[src/rtl/instr_fetch_unit.sv]
// Instruction fetch unit: single-outstanding imem requester feeding a small
// {pc,instr} prefetch FIFO, with redirect flush and in-flight drop handling.
module instr_fetch_unit #(
  parameter logic [63:0] RESET_PC = 64'h0,
  parameter int          DEPTH    = 2
) (
  input  logic        clk,
  input  logic        rst,
  output logic        imem_req,
  output logic [63:0] imem_addr,
  input  logic        imem_ack,
  input  logic [31:0] imem_rdata,
  input  logic        redirect,
  input  logic [63:0] redirect_pc,
  output logic        out_valid,
  input  logic        out_ready,
  output logic [31:0] out_instr,
  output logic [63:0] out_pc
);

  localparam int PTR_W = (DEPTH > 1) ? $clog2(DEPTH) : 1;
  localparam int CNT_W = $clog2(DEPTH + 1);
  localparam logic [CNT_W-1:0] DEPTH_C  = CNT_W'(DEPTH);
  localparam logic [PTR_W-1:0] LAST_PTR = PTR_W'(DEPTH - 1);

  typedef enum logic [1:0] {IDLE, REQ, DROP} state_t;

  state_t           state;
  logic             req_q;
  logic [63:0]      req_addr;
  logic [63:0]      fetch_pc;
  logic [PTR_W-1:0] wr_ptr;
  logic [PTR_W-1:0] rd_ptr;
  logic [CNT_W-1:0] count;

  logic [63:0] pc_mem    [DEPTH];
  logic [31:0] instr_mem [DEPTH];

  logic [63:0]      redir_pc;
  logic [63:0]      next_pc;
  logic             push;
  logic             pop;
  logic [CNT_W-1:0] count_after;

  function automatic logic [63:0] align_pc(input logic [63:0] pc);
    return {pc[63:2], 2'b00};
  endfunction

  // Pointers wrap modulo DEPTH, which need not be a power of two.
  function automatic logic [PTR_W-1:0] ptr_inc(input logic [PTR_W-1:0] p);
    return (p == LAST_PTR) ? '0 : p + 1'b1;
  endfunction

  assign redir_pc    = align_pc(redirect_pc);
  assign next_pc     = fetch_pc + 64'd4;
  assign push        = (state == REQ) && imem_ack && !redirect;
  assign pop         = (count != '0) && out_ready && !redirect;
  assign count_after = count + CNT_W'(push) - CNT_W'(pop);

  always_ff @(posedge clk) begin
    if (rst) begin
      state    <= IDLE;
      req_q    <= 1'b0;
      req_addr <= RESET_PC;
      fetch_pc <= RESET_PC;
      count    <= '0;
      wr_ptr   <= '0;
      rd_ptr   <= '0;
    end else begin
      if (redirect) begin
        count    <= '0;
        wr_ptr   <= '0;
        rd_ptr   <= '0;
        fetch_pc <= redir_pc;
      end else begin
        count <= count_after;
        if (push) begin
          wr_ptr   <= ptr_inc(wr_ptr);
          fetch_pc <= next_pc;
        end
        if (pop) rd_ptr <= ptr_inc(rd_ptr);
      end

      // req_addr only moves when a new request is launched, so the address of
      // an abandoned request stays on the bus while DROP waits for its ack.
      case (state)
        IDLE: begin
          if (redirect) begin
            state    <= REQ;
            req_q    <= 1'b1;
            req_addr <= redir_pc;
          end else if (count < DEPTH_C) begin
            state    <= REQ;
            req_q    <= 1'b1;
            req_addr <= fetch_pc;
          end
        end
        REQ: begin
          if (redirect) begin
            if (imem_ack) req_addr <= redir_pc;
            else          state    <= DROP;
          end else if (imem_ack) begin
            if (count_after < DEPTH_C) begin
              req_addr <= next_pc;
            end else begin
              state <= IDLE;
              req_q <= 1'b0;
            end
          end
        end
        DROP: begin
          if (imem_ack) begin
            state    <= REQ;
            req_addr <= redirect ? redir_pc : fetch_pc;
          end
        end
        default: begin
          state <= IDLE;
          req_q <= 1'b0;
        end
      endcase
    end
  end

  always_ff @(posedge clk) begin
    if (push) begin
      pc_mem[wr_ptr]    <= fetch_pc;
      instr_mem[wr_ptr] <= imem_rdata;
    end
  end

  assign imem_req  = req_q;
  assign imem_addr = req_addr;
  assign out_valid = (count != '0);
  assign out_instr = instr_mem[rd_ptr];
  assign out_pc    = pc_mem[rd_ptr];

endmodule

[config.mk]
export PLATFORM = asap7
export DESIGN_NAME = instr_fetch_unit
export DESIGN_NICKNAME = d
export VERILOG_FILES = /design/src/rtl/instr_fetch_unit.sv
export SDC_FILE = /design/constraint.sdc
export NUM_CORES = 1
export LEC_CHECK = 0
export CORE_MARGIN = 1
export CORE_UTILIZATION = 35
export CORNER = WC
export CTS_CLUSTER_DIAMETER = 30
export CTS_CLUSTER_SIZE = 25
export DETAILED_ROUTE_END_ITERATION = 16
export DONT_BUFFER_PORTS = 1
export GPL_TIMING_DRIVEN = 0
export PLACE_DENSITY = 0.62
export SKIP_LAST_GASP = 1
export SLEW_MARGIN = 30
export SYNTH_ARGS = -nofsm -noshare
export SYNTH_HDL_FRONTEND = slang
export SYNTH_SLANG_ARGS = --single-unit
[constraint.sdc]
# times in ps, capacitances in fF
create_clock -name clk -period 780 [get_ports clk]
set_input_delay 156 -clock clk [delete_from_list [all_inputs] [get_ports clk]]
set_output_delay 156 -clock clk [all_outputs]
set_load 5 [all_outputs]
==> metrics.txt, run 1 <==
outcome=finished clean; detailed-route wire length per cell=approximately 3.5 um; Most used DFF post-synth=DFFHQNx1_ASAP7_75t_R; max-cap viol count=0; Worst Reg2Reg Path Length in Cells=9; f_max=1.53 GHz; weighted congestion reported at the end of routability-driven placement=0.654; Worst VDD drop=2920 uV; largest cells by area after synthesis=DFFHQNx1_ASAP7_75t_R, OA21x2_ASAP7_75t_R, NAND2x1_ASAP7_75t_R; routed vias=20,800; clock skew after layout=15.4 ps; final period utilization=0.837; Total Neg Setup Slack=0 ps; clock period minus worst slack=~650 ps; Total Power=1110 uW; final setup slack of the worst path=127 ps; per-instance average area after synthesis=0.123 um2; starting utilization of the core area=0.354; type of the most critical hold path=in2reg; Buffers on Ports=0; most common library cell in the layout ignoring fill and taps=DFFHQNx1_ASAP7_75t_R; antenna diode instance count=0; CP Data Required Time=883 ps; number of search-and-repair iterations in the first detailed-routing pass=5; M2 wire length=roughly 3000 um; sum of M3 wire segment lengths after detailed routing=3850 um; total of flip-flops plus latches after synthesis=320; arrival time reported for the critical path endpoint=approximately 760 ps; area added between synthesis and finish=4.89%; fill cell total of the finished layout=3,648; startpoint of the most critical register-to-register path=fetch_pc[2]; buffer depth of the longest clock path=3; global routing usage summed across all routing layers=0.115; share of async-settable or async-resettable flops after synthesis=0; clock edge transition at the registers on the reported setup and hold paths=31 ps; clock sink total=320; highest fanout seen on the critical path=10; worst slew pin tran=129 ps; RSZ-0062 raised after global routing=no; PD cells=3980 nW/um2; first-pass GRT wire length=around 12,000 um; DRC marker count from the first detailed-route iteration=436; leading area contributor after synthesis=DFFHQNx1_ASAP7_75t_R; clock buffer count from CTS=16; endpoints failing hold=0; Distinct cells, synth=34; fin nets=about 2,300; share of layout cells above drive strength 1=0.325; startpoint types=register; instance area after placement=273 um2; relative slew slack=0.598; register-to-register setup slack=127 ps; core outline area=approximately 750 um2; maximum number of pins on one net before global-route repair=26; dpl hpwl=6660 um; sum of overflow across all layers after global routing=0; static leakage=3.10 uW; number of ports placed on the die boundary=between 200 and 300; final wirelength=8640 um; synthesized netlist cell count=between 2,000 and 2,500; kind of capture point of the worst setup path=register; Hold EP=state[1]; TritonCTS clock tree=done; standard-cell row count=between 100 and 150; Max Slew Vio Count=0; share of Yosys cell area claimed by the top area cell type=0.352; commonest cells after routing, fill and taps aside=DFFHQNx1_ASAP7_75t_R, OA21x2_ASAP7_75t_R, NAND2x1_ASAP7_75t_R; yosys synthesis warning count=1; root buffer selected by CTS=BUFx8_ASAP7_75t_R; worst hold stages=2; count of cells resized by post-cts repair=0; die boundary height=roughly 30 um; M4 wire length=1280 um; Min-Delay Startpoint=imem_ack; DR vias/cell=8.54; Remaining DRCs=0; type of the worst setup path=reg2reg; die footprint=871 um2; reg-to-reg endpoint=imem_addr[39]; vias in the first global route=~18,000; Final Instance Area=278 um2; number of buffers inserted by post-CTS setup repair=0; share of the yosys chip area belonging to registers=0.352; hold-fix buffer count after cts=0; Finish-stage setup viols=0; die boundary width=29.5 um; Post-Synthesis Cell Area=265 um2; depth of the CTS H-tree=1; Placement Setup Slack=102 ps; antenna viol nets, final=0; source-to-sink clock delay at the later pin of the worst-skew pair=approximately 130 ps
## critical path: stages (launching register included)
cell and delay, ps:
DFFHQNx1_ASAP7_75t_R 77, BUFx3_ASAP7_75t_R 51, OR5x1_ASAP7_75t_R 82, BUFx6f_ASAP7_75t_R 43
OR3x1_ASAP7_75t_R 79, OR3x2_ASAP7_75t_R 91, BUFx6f_ASAP7_75t_R 50, OR4x1_ASAP7_75t_R 61
OA211x2_ASAP7_75t_R 64, OAI21x1_ASAP7_75t_R 20
## kinds of logic after synthesis
kind of cell              count (synthesis)  synth area share
and+or+nand+nor                         745             0.259
buffers and inverters                   413            0.0928
xor gates and xnor gates                 43            0.0260
other                                     1          0.000165
AOI/OAI and AO/OA                       638             0.270
DFF                                     320             0.352
## where the power goes
| part | total (uW) | internal [uW] | leakage [uW] | switching (uW) |
|---|---|---|---|---|
| logic | 342 | 141 | 2.05 | 200 |
| clock network | 243 | 117 | 0.119 | 126 |
| registers | 520 | 479 | 0.931 | 39.9 |
| total | 1110 | 737 | 3.10 | 366 |
## synthesized netlist by cell type (all sizes together), types with 5 or more instances
cell / count
AOI21: 65
AO221: 5
AO21: 127
XNOR2: 43
AOI221: 9
DFFHQN: 320
AND4: 12
NOR2: 100
AO32: 10
NAND2: 237
AND3: 59
OR5: 22
OAI21: 29
NOR3: 17
OR4: 80
OR3: 125
OA31: 18
AO22: 6
OA21: 282
AOI211: 35
INV: 204
OR2: 35
AND2: 56
OA211: 46
BUF: 209
## area by class of cell
type	count	area, um2	area share
clock buffers	18	5.45	0.0196
flip-flops and latches	320	93.3	0.336
inverters	204	8.92	0.0321
plain buffers	209	15.7	0.0563
tie cells	4	0.175	0.000629
multi-input cells	1426	147	0.529
well taps	253	7.38	0.0265
## per-stage QoR
step,utilization,cells,hold slack (ps)
after floorplan,-,2163,79.3
after global placement,0.364,2416,80.9
after detailed placement,0.364,2416,81.9
after CTS,0.371,2434,28.5
after global routing,0.371,2434,28.3
final,0.371,2434,33.2
## metal layers
metal	vias to the layer above	track usage	share of wire
M1	7354	-	-
M3	1794	0.220	0.45
M4	322	0.0560	0.15
M7	-	0	0
M5	16	0.0393	0.059
M2	11300	0.250	0.35
M6	0	0	0.0016
## worst max-delay path by stage
stage                     depth (start not counted)         from  slack [ps]            end
final                                             9  fetch_pc[2]         127  imem_addr[39]
after global routing                              5     register         127     out_pc[62]
after CTS                                         5     register         142     out_pc[59]
after detailed placement                          7     redirect         102   pc_mem[1][6]
after global placement                            7     redirect         101   pc_mem[1][6]
after floorplan                                   9     redirect         207  imem_addr[24]
## flip-flops by register name, summed over array words and instances, names as in the netlist, named ones only
name	count
imem_addr	62
fetch_pc	62
wr_ptr	1
imem_req	1
pc_mem	124
rd_ptr	1
instr_mem	64
count	2
state	2
(Power assumes the default switching activity.)
==> run 2, diff against run 1 <==
Clock period 780 ps to 610 ps, I/O delays scaled along.
==> metrics.txt, run 2 (synthesized netlist as in run 1, its figures left out) <==
number of search-and-repair iterations in the first detailed-routing pass=5; crit path from=state[0]; destination of the critical timing path=imem_addr[43]; Buffers on Ports=0; f_max=1.63 GHz; core outline area=approximately 750 um2; Worst VDD drop=3780 uV; number of ports placed on the die boundary=approximately 260; commonest cells after routing, fill and taps aside=DFFHQNx1_ASAP7_75t_R, OA21x2_ASAP7_75t_R, BUFx2_ASAP7_75t_R; fin nets=2,339; die boundary height=~30 um; first-pass GRT wire length=12,000 um; Finish-stage setup viols=1; sequence of cells on the critical path=INVx1 > BUFx2 > AO21x1 > AO21x1 > BUFx2 > BUFx2 > AOI211x1 > AO21x1; reg-to-reg endpoint=imem_addr[43]; clock skew after layout=16.0 ps; maximum number of pins on one net before global-route repair=26; startpoint of the most critical register-to-register path=state[0]; final wirelength=8740 um; Placement Setup Slack=-33.6 ps; max-cap viol count=0; largest registers in the final layout=pc_mem: 124 flops, instr_mem: 64 flops; TritonCTS clock tree=done; standard-cell row count=101; worst slew pin tran=about 120 ps; antenna diode instance count=0; dpl hpwl=between 6000 and 7000 um; Crit path largest cell delay=121 ps; root buffer selected by CTS=BUFx8_ASAP7_75t_R; buffer depth of the longest clock path=3; clock edge transition at the registers on the reported setup and hold paths=just under 30 ps; area added between synthesis and finish=6.61%; register-to-register setup slack=-3 ps; final period utilization=1.01; relative slew slack=0.612; antenna viol nets, final=0; Worst Reg2Reg Path Length in Cells=8; depth of the CTS H-tree=1; weighted congestion reported at the end of routability-driven placement=between 0.6 and 0.7; routed vias=21,200; static leakage=3.17 uW; most common library cell in the layout ignoring fill and taps=DFFHQNx1_ASAP7_75t_R; Remaining DRCs=0; kind of capture point of the worst setup path=register; Max Slew Vio Count=0; detailed-route wire length per cell=about 3.5 um; vias in the first global route=18,200; flip-flop count of the largest register, all copies and words added=124; RSZ-0062 raised after global routing=yes; type of the worst setup path=reg2reg; WHS=7.38 ps; die footprint=just under 900 um2; type of the most critical hold path=in2reg; PD cells=~5000 nW/um2; startpoint types=register; source-to-sink clock delay at the later pin of the worst-skew pair=~130 ps; endpoints failing hold=0; DRC marker count from the first detailed-route iteration=492; outcome=finished, violations left; final setup slack of the worst path=-3.16 ps; cell with the largest stage delay on the worst path=DFFHQNx1_ASAP7_75t_R; clock period minus worst slack=between 600 and 700 ps; CP Data Required Time=716 ps; share of layout cells above drive strength 1=0.344; clock buffer count from CTS=16; highest fanout seen on the critical path=10; largest register by flop count=pc_mem; die boundary width=29.5 um; DR vias/cell=8.49; arrival time reported for the critical path endpoint=719 ps; sum of overflow across all layers after global routing=0; violated checks=negative setup slack; starting utilization of the core area=0.354; clock sink total=320; global routing usage summed across all routing layers=0.116
[run 2: cell count changes in the layout (fill, tap and decap cells not counted), sizes merged]
| cell | before | now |
|---|---|---|
| BUF | 227 | 284 |
[run 2: area by class of cell]
type                    instances  area, um2
well taps                     253       7.38
multi-input cells            1426        147
flip-flops and latches        320       93.3
tie cells                       4      0.175
inverters                     204       8.92
clock buffers                  18       5.45
fillers                      3651        467
plain buffers                 209       15.9
repair buffers                 57       4.26
[run 2: worst min-delay path by stage]
stage                               start               to  slack (ps)  cells after the start
final                     redirect_pc[11]     fetch_pc[11]           7                      2
after global routing      redirect_pc[11]     fetch_pc[11]         0.7                      2
after CTS                   imem_rdata[1]  instr_mem[0][1]         0.1                      1
after detailed placement     pc_mem[0][9]     pc_mem[0][9]          82                      1
after global placement       pc_mem[0][8]     pc_mem[0][8]          81                      1
after floorplan              pc_mem[0][5]     pc_mem[0][5]          79                      1
[run 2: critical path, delay by kind of cell (launching register included)]
family / cells / cell delay, ps
flip-flops: 1 / 121
buffers and inverters: 4 / 256
AO/OA/AOI/OAI: 4 / 203
[run 2: metrics by stage]
stage | cell area [um2] | instances | utilization | power [uW] | TNS, ps
finish | 283 | 2491 | 0.377 | 1420 | -3.16
global route | 283 | 2491 | 0.377 | 1460 | -1.80
CTS | 280 | 2459 | 0.373 | 1420 | -1.03
detailed placement | 273 | 2416 | 0.364 | 1120 | -1774
global placement | 273 | 2416 | 0.364 | 1110 | -1814
floorplan | 265 | 2163 | - | 1050 | 0
[run 2: per-layer routing]
layer / global-route usage / wire (um)
M5: 0.0382 / 492
M6: 0 / 17
M2: 0.252 / 3010
M3: 0.222 / 3910
M4: 0.0554 / 1320
M7: 0 / 0
[run 2: repair_timing]
item | in CTS | in global routing
hold endpoints to repair | 23 | 14
pin swaps | 1 | 6
setup buffers | 2 | 18
setup endpoints to repair | 46 | 34
hold buffers | 23 | 14
resized for setup | 4 | 10
[run 2: where the power goes]
part	switching, uW	leakage, uW	internal [uW]
clock	162	0.119	149
sequential	51.0	0.931	613
combinational	257	2.12	183
total	470	3.17	945
